==> config.mk <==
export PLATFORM = asap7
export DESIGN_NAME = pipe_stage_elastic
export DESIGN_NICKNAME = d
export VERILOG_FILES = /design/src/rtl/pipe_stage_elastic_pkg.sv /design/src/rtl/pipe_stage_slot.sv /design/src/rtl/pipe_stage_elastic.sv
export SDC_FILE = /design/constraint.sdc
export NUM_CORES = 1
export LEC_CHECK = 0
export ABC_AREA = 1
export BUFFER_PORTS_ARGS = -buffer_cell BUFx2_ASAP7_75t_R
export CAP_MARGIN = 20
export CORE_ASPECT_RATIO = 0.5
export CORE_UTILIZATION = 55
export CORNER = BC
export DETAILED_ROUTE_END_ITERATION = 16
export PLACE_DENSITY_LB_ADDON = 0.08
export RECOVER_POWER = 25
export SETUP_SLACK_MARGIN = 2.0
export SLEW_MARGIN = 20
export SYNTH_ARGS = -nofsm -noshare
export SYNTH_HDL_FRONTEND = slang
export SYNTH_SLANG_ARGS = --single-unit
==> constraint.sdc <==
# times in ps, capacitances in fF
create_clock -name clk -period 399 [get_ports clk]
set_clock_uncertainty 5 [all_clocks]
set_input_delay 39.9 -clock clk [delete_from_list [all_inputs] [get_ports clk]]
set_output_delay 39.9 -clock clk [all_outputs]
set_load 2 [all_outputs]
==> src/rtl/pipe_stage_elastic_pkg.sv <==
// Shared types for the elastic pipeline stage: stage state encoding and
// the packed payload structs that inter-stage registers carry.
package pipe_stage_elastic_pkg;

    // Encoding doubles as the occupancy count (0, 1 or 2 held entries).
    typedef enum logic [1:0] {
        STAGE_EMPTY = 2'd0,
        STAGE_ONE   = 2'd1,
        STAGE_TWO   = 2'd2
    } lc3b_stage_state;

    // Number of entries a stage can hold (main + skid).
    localparam int unsigned StageDepth = 2;

    // IF/ID payload: fetched instruction and its address.
    typedef struct packed {
        logic [15:0] pc;
        logic [15:0] ir;
    } lc3b_if_id_payload;

    // ID/EX payload: decoded control word plus operands.
    typedef struct packed {
        logic [15:0] pc;
        logic [15:0] sr1_val;
        logic [15:0] sr2_val;
        logic [15:0] imm;
        logic [2:0]  dr;
        logic [3:0]  alu_op;
        logic        ld_reg;
        logic        ld_cc;
        logic        mem_rd;
        logic        mem_wr;
    } lc3b_id_ex_payload;

    // EX/MEM payload: ALU result and memory request.
    typedef struct packed {
        logic [15:0] alu_out;
        logic [15:0] st_data;
        logic [2:0]  dr;
        logic        ld_reg;
        logic        ld_cc;
        logic        mem_rd;
        logic        mem_wr;
    } lc3b_ex_mem_payload;

    // MEM/WB payload: write-back value and destination.
    typedef struct packed {
        logic [15:0] wb_val;
        logic [2:0]  dr;
        logic        ld_reg;
        logic        ld_cc;
    } lc3b_mem_wb_payload;

    localparam int unsigned IfIdPayloadW  = $bits(lc3b_if_id_payload);
    localparam int unsigned IdExPayloadW  = $bits(lc3b_id_ex_payload);
    localparam int unsigned ExMemPayloadW = $bits(lc3b_ex_mem_payload);
    localparam int unsigned MemWbPayloadW = $bits(lc3b_mem_wb_payload);

    // Occupancy count for a given state.
    function automatic logic [1:0] stage_occupancy(lc3b_stage_state s);
        return logic'(s == STAGE_ONE) ? 2'd1 : (s == STAGE_TWO) ? 2'd2 : 2'd0;
    endfunction

endpackage

==> src/rtl/pipe_stage_slot.sv <==
// One payload register of the elastic stage: load-enabled, async
// active-low reset to RESET_VALUE.
module pipe_stage_slot #(
    parameter int unsigned       WIDTH       = 16,
    parameter logic [WIDTH-1:0]  RESET_VALUE = '0
) (
    input  logic             clk,
    input  logic             rst_n,
    input  logic             load_i,
    input  logic [WIDTH-1:0] d_i,
    output logic [WIDTH-1:0] q_o
);

    logic [WIDTH-1:0] data_q;

    // Capture d_i when load_i is asserted, otherwise hold.
    always_ff @(posedge clk or negedge rst_n) begin
        if (!rst_n) begin
            data_q <= RESET_VALUE;
        end else if (load_i) begin
            data_q <= d_i;
        end
    end

    assign q_o = data_q;

endmodule

==> src/rtl/pipe_stage_elastic.sv <==
// Elastic WIDTH-bit pipeline stage with valid/ready handshakes, a 2-entry
// skid buffer, synchronous flush and a legacy stall input. in_ready is
// registered so the stall path back through the pipeline is cut here.
// Optional performance counters: define PIPE_STAGE_PERF_EN.
module pipe_stage_elastic
    import pipe_stage_elastic_pkg::*;
#(
    parameter int unsigned       WIDTH       = 16,
    parameter logic [WIDTH-1:0]  RESET_VALUE = '0,
    parameter int unsigned       CNT_W       = 16
) (
    input  logic             clk,
    input  logic             rst_n,
    input  logic             in_valid,
    output logic             in_ready,
    input  logic [WIDTH-1:0] in_data,
    output logic             out_valid,
    input  logic             out_ready,
    output logic [WIDTH-1:0] out_data,
    input  logic             stall,
    input  logic             flush,
`ifdef PIPE_STAGE_PERF_EN
    output logic [CNT_W-1:0] stall_cycles,
    output logic [CNT_W-1:0] bubble_cycles,
`endif
    output logic [1:0]       occupancy
);

    // Elaboration-time parameter sanity checks.
    if (WIDTH < 1) begin : g_bad_width
        $error("pipe_stage_elastic: WIDTH must be at least 1");
    end
    if (CNT_W < 1) begin : g_bad_cnt_w
        $error("pipe_stage_elastic: CNT_W must be at least 1");
    end

    lc3b_stage_state state_q, state_d;
    logic            in_ready_q, in_ready_d;

    logic             in_fire, out_fire;
    logic             main_load, skid_load;
    logic [WIDTH-1:0] main_d, main_q, skid_q;

    assign in_ready  = in_ready_q;
    assign out_valid = (state_q != STAGE_EMPTY) & ~flush;
    assign in_fire   = in_valid & in_ready_q;
    assign out_fire  = out_valid & out_ready & ~stall;
    assign out_data  = main_q;
    assign occupancy = stage_occupancy(state_q);

    // Next state and register load decisions; flush squashes everything.
    always_comb begin
        state_d   = state_q;
        main_load = 1'b0;
        skid_load = 1'b0;
        main_d    = in_data;
        if (flush) begin
            state_d = STAGE_EMPTY;
        end else begin
            unique case (state_q)
                STAGE_EMPTY: begin
                    if (in_fire) begin
                        state_d   = STAGE_ONE;
                        main_load = 1'b1;
                    end
                end
                STAGE_ONE: begin
                    if (in_fire && !out_fire) begin
                        state_d   = STAGE_TWO;
                        skid_load = 1'b1;
                    end else if (in_fire && out_fire) begin
                        main_load = 1'b1;
                    end else if (out_fire) begin
                        state_d = STAGE_EMPTY;
                    end
                end
                STAGE_TWO: begin
                    // in_ready is low here, so only the drain case exists.
                    if (out_fire) begin
                        state_d   = STAGE_ONE;
                        main_load = 1'b1;
                        main_d    = skid_q;
                    end
                end
                default: state_d = STAGE_EMPTY;
            endcase
        end
        in_ready_d = (state_d != STAGE_TWO);
    end

    // State and registered in_ready.
    always_ff @(posedge clk or negedge rst_n) begin
        if (!rst_n) begin
            state_q    <= STAGE_EMPTY;
            in_ready_q <= 1'b1;
        end else begin
            state_q    <= state_d;
            in_ready_q <= in_ready_d;
        end
    end

    pipe_stage_slot #(
        .WIDTH       (WIDTH),
        .RESET_VALUE (RESET_VALUE)
    ) u_main (
        .clk    (clk),
        .rst_n  (rst_n),
        .load_i (main_load),
        .d_i    (main_d),
        .q_o    (main_q)
    );

    pipe_stage_slot #(
        .WIDTH       (WIDTH),
        .RESET_VALUE (RESET_VALUE)
    ) u_skid (
        .clk    (clk),
        .rst_n  (rst_n),
        .load_i (skid_load),
        .d_i    (in_data),
        .q_o    (skid_q)
    );

`ifdef PIPE_STAGE_PERF_EN
    logic [CNT_W-1:0] stall_cycles_q, bubble_cycles_q;
    logic             stall_event, bubble_event;

    assign stall_event  = out_valid & ~(out_ready & ~stall);
    assign bubble_event = (state_q == STAGE_EMPTY);

    // Saturating counters; only reset clears them, flush does not.
    always_ff @(posedge clk or negedge rst_n) begin
        if (!rst_n) begin
            stall_cycles_q  <= '0;
            bubble_cycles_q <= '0;
        end else begin
            if (stall_event && (stall_cycles_q != {CNT_W{1'b1}})) begin
                stall_cycles_q <= stall_cycles_q + CNT_W'(1);
            end
            if (bubble_event && (bubble_cycles_q != {CNT_W{1'b1}})) begin
                bubble_cycles_q <= bubble_cycles_q + CNT_W'(1);
            end
        end
    end

    assign stall_cycles  = stall_cycles_q;
    assign bubble_cycles = bubble_cycles_q;
`endif

endmodule

Word level (Yosys, flattened, before mapping)
Cells that the tools add are included.
- register bits after elaboration: 35
- input bits: 22
- output and inout port bits: 20
- word-level logic and storage cells: 39
- equality and inequality tests: 3
- mux-type cells: 21
- bitwise gates (word level): 6
- reduce and logical (&&, ||, !) cells: 5
- operators by type and width (kind ; number):
    $mux 16 ; 3
    $mux 2 ; 8
    $mux 1 ; 8
    $pmux 2 s3 ; 1
    $and 1x1->1 ; 4
    $pmux 1 s3 ; 1
    $eq 2x1->1 const B ; 1
    $eq 2x2->1 const B ; 1
    $logic_and 1x1->1 ; 2
    $logic_not 2->1 ; 1
    $ne 2x2->1 const B ; 1
    $not 1->1 ; 2
    $reduce_bool 2->1 ; 1
    $logic_not 1->1 ; 1

Logic depth before layout (Yosys ltp)
- depth after elaboration: 10
- depth in mapped cells: 9
- gate-level depth less buffers: 7

By module
From an unflattened synthesis, not the netlist that was laid out.
- cell total of the unflattened synthesis: 220
- area total of the unflattened synthesis: 30.662 µm²
- modules (own cells, without submodules) (module ; times used ; cells an instance ; area an instance (µm²) ; sequential area each (µm²)):
    pipe_stage_slot ; 2 ; 69 ; 10.920 ; 6.065
    pipe_stage_elastic ; 1 ; 82 ; 8.821 ; 1.137

Worst setup path after synthesis
OpenSTA, ideal clock, no wires.
- kind: reg2reg
- from: register state_q[0]
- to: register u_skid.data_q[0], in the netlist u_skid.q_o[0]
- setup time: 15.1 ps
- data arrival time: 183.0 ps
- data required time: 378.9 ps
- slack: 196.0 ps
- stages on the path, launching flop included: 8
- buffers on the path: 2
- period minus slack after synthesis: 203.0 ps
- cells stage by stage: DFFASRHQNx1 -> INVx1 -> AND3x1 -> NAND2x1 -> OR2x2 -> BUFx6f -> BUFx6f -> OAI21x1
- word-level cells in the longest chain between the ends: 9
- elaborated cells between the ends (all ways): 10
- RTL lines (element ; line ; RTL):
    start, declared ; pipe_stage_elastic.sv:37 ; lc3b_stage_state state_q, state_d;
    start signal, assigned ; pipe_stage_elastic.sv:97 ; state_q <= state_d;
    $reduce_bool 2->1 ; pipe_stage_elastic.sv:45 ; assign out_valid = (state_q != STAGE_EMPTY) & ~flush;
    $and 1x1->1 ; pipe_stage_elastic.sv:45 ;
    $and 1x1->1 (2 in series) ; pipe_stage_elastic.sv:47 ; assign out_fire = out_valid & out_ready & ~stall;
    $logic_not 1->1 ; pipe_stage_elastic.sv:68 ; if (in_fire && !out_fire) begin
    $logic_and 1x1->1 ; pipe_stage_elastic.sv:68 ;
    $mux 1 ; pipe_stage_elastic.sv:68 ;
    $mux 1 * ; pipe_stage_elastic.sv:60 ; unique case (state_q)
    $mux 1 * ; pipe_stage_elastic.sv:57 ; if (flush) begin
    end signal, assigned ; pipe_stage_slot.sv:21 ; data_q <= d_i;
    end, declared ; pipe_stage_slot.sv:14 ; logic [WIDTH-1:0] data_q;
Every way passes the cells marked *; elsewhere a longest branch is shown, timed or not.
A chain may end at the register's enable or synchronous reset.

Worst setup path after layout
- from: register state_q[1]
- to: register u_main.data_q[15], in the netlist u_main.q_o[15]
- word-level cells in the longest chain between the ends: 9
- elaborated cells between the ends (all ways): 18
- RTL lines (element ; line):
    $reduce_bool 2->1 ; pipe_stage_elastic.sv:45
    $and 1x1->1 ; pipe_stage_elastic.sv:45
    $and 1x1->1 (2 in series) ; pipe_stage_elastic.sv:47
    $logic_and 1x1->1 or $logic_not 1->1 (tied branches) ; pipe_stage_elastic.sv:71, pipe_stage_elastic.sv:68
    $mux 1 or $logic_and 1x1->1 (tied branches) ; pipe_stage_elastic.sv:71, pipe_stage_elastic.sv:68
    $mux 1 ; pipe_stage_elastic.sv:68
    $pmux 1 s3 ; pipe_stage_elastic.sv:60
    $mux 1 ; pipe_stage_elastic.sv:57
    end signal, assigned ; pipe_stage_slot.sv:21
    end, declared ; pipe_stage_slot.sv:14
Parallel ways exist; a longest one is shown, timed or not.

==> flow_results.xml <==
<?xml version="1.0" encoding="UTF-8"?>
<metrics>
  <group name="status">
    <metric name="outcome" unit="">complete, no violations</metric>
  </group>
  <group name="clock_network">
    <metric name="cts_hold_buffers" unit="">0</metric>
    <metric name="clk_path_buf_depth" unit="">2</metric>
    <metric name="cts_inserted_buffers" unit="">5</metric>
    <metric name="number_of_sinks_handled_by_clock_tree_synthesis" unit="">35</metric>
    <metric name="post_cts.resized_instances" unit="">0</metric>
    <metric name="tritoncts" unit="">done</metric>
    <metric name="cts_setup_buffers" unit="">0</metric>
    <metric name="clkSlewWorstSetupHoldPaths" unit="ps">15</metric>
    <metric name="ctsHtreeMaxLevel" unit="">2</metric>
    <metric name="insertion_delay" unit="ps">41</metric>
    <metric name="root_buffer" unit="">BUFx4</metric>
  </group>
  <group name="global_routing">
    <metric name="grt_util_all_layers" unit="">0.08010</metric>
    <metric name="vias_in_the_first_global_route" unit="">2162</metric>
    <metric name="grt_first_pass_wirelength" unit="um">998</metric>
    <metric name="grt_start_max_net_pins" unit="">36</metric>
    <metric name="grt_overflow_total" unit="">0</metric>
  </group>
  <group name="synthesis">
    <metric name="synth.yosys.warnings" unit="">1</metric>
    <metric name="synth.distinct_cells" unit="">21</metric>
    <metric name="synth_top_area_share" unit="">0.4079</metric>
    <metric name="syn_inst" unit="">239</metric>
    <metric name="synth.area.top_cells" unit="">DFFASRHQNx1 41%, OAI21x1 23%, NOR3x1 7.9%</metric>
    <metric name="synthDominantAreaCellType" unit="">DFFASRHQNx1</metric>
    <metric name="yosys_register_bits" unit="">35</metric>
    <metric name="avg_synthesized_cell_area" unit="um2">0.1361</metric>
    <metric name="synth.cell_area" unit="um2">32.53</metric>
    <metric name="synth_sequential_area_ratio" unit="">0.4079</metric>
  </group>
  <group name="timing">
    <metric name="worst-slew-pin-transition" unit="ps">143.6</metric>
    <metric name="report.final.setup_viol" unit="">0</metric>
    <metric name="min_period_over_period" unit="">0.7090</metric>
    <metric name="fin_crit" unit="ps">282.9</metric>
    <metric name="grt_setup_unrepaired" unit="">false</metric>
    <metric name="hold_violations" unit="">0</metric>
    <metric name="maxClockFrequency" unit="MHz">3535</metric>
    <metric name="setup_total_negative_slack" unit="ps">0</metric>
    <metric name="finalMaxSlewViolations" unit="">0</metric>
    <metric name="worst_slew_margin_rel" unit="">0.5511</metric>
  </group>
  <group name="setup_path">
    <metric name="startpoint_type" unit="">register</metric>
    <metric name="timing.critical_path.from" unit="">state_q[1]</metric>
    <metric name="worst-path-buf-inv" unit="">2</metric>
    <metric name="worst_setup_path_end_kind" unit="">register</metric>
    <metric name="path_cells" unit="">AOI21x1 -&gt; NAND2x2 -&gt; INVx3 -&gt; BUFx3 -&gt; AOI21x1 -&gt; OAI21x1 -&gt; NAND2x1</metric>
    <metric name="worst-r2r-setup-slack" unit="ps">116</metric>
    <metric name="r2r.worst_path.cells" unit="">7</metric>
    <metric name="rr_endpoint" unit="">u_main.q_o[15]</metric>
    <metric name="path_delay_family" unit="">buffers and inverters</metric>
    <metric name="worstReg2RegStart" unit="">state_q[1]</metric>
    <metric name="crit_arrival" unit="ps">305</metric>
    <metric name="worst_path_largest_cell_delay" unit="ps">64</metric>
    <metric name="worstSetupPathDepth" unit="">7</metric>
    <metric name="critPathMostFrequentCell" unit="">AOI21x1</metric>
    <metric name="critical_path.slowest_cell" unit="">DFFASRHQNx1</metric>
    <metric name="setup.worst_path.class" unit="">register to register</metric>
    <metric name="path_max_fanout" unit="">22</metric>
    <metric name="required" unit="ps">422</metric>
    <metric name="cp-endpoint" unit="">u_main.q_o[15]</metric>
  </group>
  <group name="floorplanning">
    <metric name="num_io_pins" unit="">42</metric>
    <metric name="die-height" unit="um">7.438</metric>
    <metric name="die_area" unit="um2">95.76</metric>
    <metric name="die-width" unit="um">12.88</metric>
    <metric name="floorplan.rows" unit="">19</metric>
    <metric name="fp.coreArea" unit="um2">55.40</metric>
    <metric name="starting_utilization_of_the_core_area" unit="">0.5871</metric>
  </group>
  <group name="placed_design">
    <metric name="numPlacedInstances" unit="">340</metric>
    <metric name="place_congestion" unit="">0.5214</metric>
    <metric name="number_of_port_buffers" unit="">41</metric>
    <metric name="place_hpwl" unit="um">421.6</metric>
  </group>
  <group name="flow_run">
    <metric name="max_cap_violations" unit="">0</metric>
  </group>
  <group name="pwr">
    <metric name="power.leakage" unit="nW">14.45</metric>
    <metric name="power_density" unit="mW/mm2">15830</metric>
    <metric name="vdd.ir_drop.worst" unit="uV">7249</metric>
  </group>
  <group name="layout">
    <metric name="n_fill_cell" unit="">311</metric>
    <metric name="finish.cell_count_without_fillers" unit="">346</metric>
    <metric name="area.growth.synth_to_final" unit="%">15.33</metric>
    <metric name="layout_commonest_cell" unit="">OAI21x1</metric>
    <metric name="layout.cells.most_common_list" unit="">64 x OAI21x1, 55 x INVx1, 42 x BUFx2</metric>
    <metric name="drive_gt1_frac" unit="">0.1948</metric>
    <metric name="fin_nets" unit="">331</metric>
    <metric name="n_antenna_cell" unit="">0</metric>
  </group>
  <group name="detailed_routing">
    <metric name="num_vias" unit="">2183</metric>
    <metric name="first_iteration_detailed_routing_drc_count" unit="">27</metric>
    <metric name="avgViaCountPerCell" unit="">6.309</metric>
    <metric name="firstDrtPassIters" unit="">3</metric>
    <metric name="drcViolationCount" unit="">0</metric>
    <metric name="post_drt_wl_per_cell" unit="um">1.688</metric>
    <metric name="postRouteWirelength" unit="um">584</metric>
    <metric name="drt.antenna.violating_nets" unit="">0</metric>
  </group>
  <group name="hold_path">
    <metric name="worst_hold_path_type" unit="">input pin to register</metric>
    <metric name="hp-start" unit="">in_data[15]</metric>
  </group>
</metrics>
==> tightest hold or removal path, stage by stage <==
cell,delay [ps]
BUFx2,10
INVx1,8
OAI21x1,7
==> state kept, by name, indices dropped and copies added (netlist names) <==
signal and flops:
u_main.q_o 16, u_skid.q_o 16, state_q 2, in_ready 1
==> metal layers <==
metal | track usage | wire length [um]
M7 | 0 | 0
M5 | 0.02474 | 21
M6 | 0 | 0
M2 | 0.1837 | 227
M3 | 0.1532 | 282
M4 | 0.03202 | 53
==> cell type report <==
class	count	area, um2	share of cell area
multi-input combinational	131	15.27	0.4069
timing repair buffer	43	3.164	0.08434
clock buffer	6	0.5832	0.01555
tie	35	1.531	0.04081
inverter	58	2.595	0.06918
tap	38	1.108	0.02954
sequential	35	13.27	0.3537
==> synthesized netlist by cell type <==
library cell  instances
BUFx6f                3
NOR3x1               16
INVx3                 1
OAI21x1              64
NAND2x1              20
DFFASRHQNx1          35
INVx2                 2
BUFx2                 5
AND3x1                2
OA21x2                1
OR2x2                 1
BUFx4f                1
NOR2x2                2
AO21x1                1
AND2x2                2
AOI21x1              18
NAND2x2               2
TIEHIx1               1
INVx1                55
NOR2x1                2
BUFx3                 5
==> kinds of logic after synthesis <==
group | Yosys count | synth area share
AO/OA/AOI/OAI | 84 | 0.2999
other | 1 | 0.001345
AND/OR/NAND/NOR | 47 | 0.1694
flip-flops | 35 | 0.4079
buffers and inverters | 72 | 0.1215
==> worst min path at each step <==
| stage | end | slack (ps) | cells after the start |
|---|---|---|---|
| after floorplan | in_ready | 9 | 0 |
| after global placement | u_main.q_o[5] | 40 | 3 |
| after detailed placement | u_main.q_o[1] | 40 | 3 |
| after CTS | u_skid.q_o[14] | 6 | 3 |
| after global routing | u_skid.q_o[13] | 5 | 3 |
| final | u_skid.q_o[15] | 6 | 3 |
==> through the flow <==
step	util	power [mW]	hold slack, ps	area [um2]	worst slack, ps
global route	0.6771	0.6164	5.483	37.51	106.8
detailed placement	0.6666	0.5240	40.38	36.93	123.4
CTS	0.6771	0.5976	6.096	37.51	121.3
global placement	0.6666	0.5197	40.22	36.93	126.5
finish	0.6771	0.5938	6.480	37.51	116.1
floorplan	-	0.4689	9.108	34.02	196.0
==> report_power, final <==
part | switching (mW) | internal, mW | total [mW]
registers | 0.0373 | 0.213 | 0.250
clock network | 0.0427 | 0.0333 | 0.0761
logic | 0.173 | 0.0952 | 0.268
No activity file was read; power rests on OpenSTA's default activity.
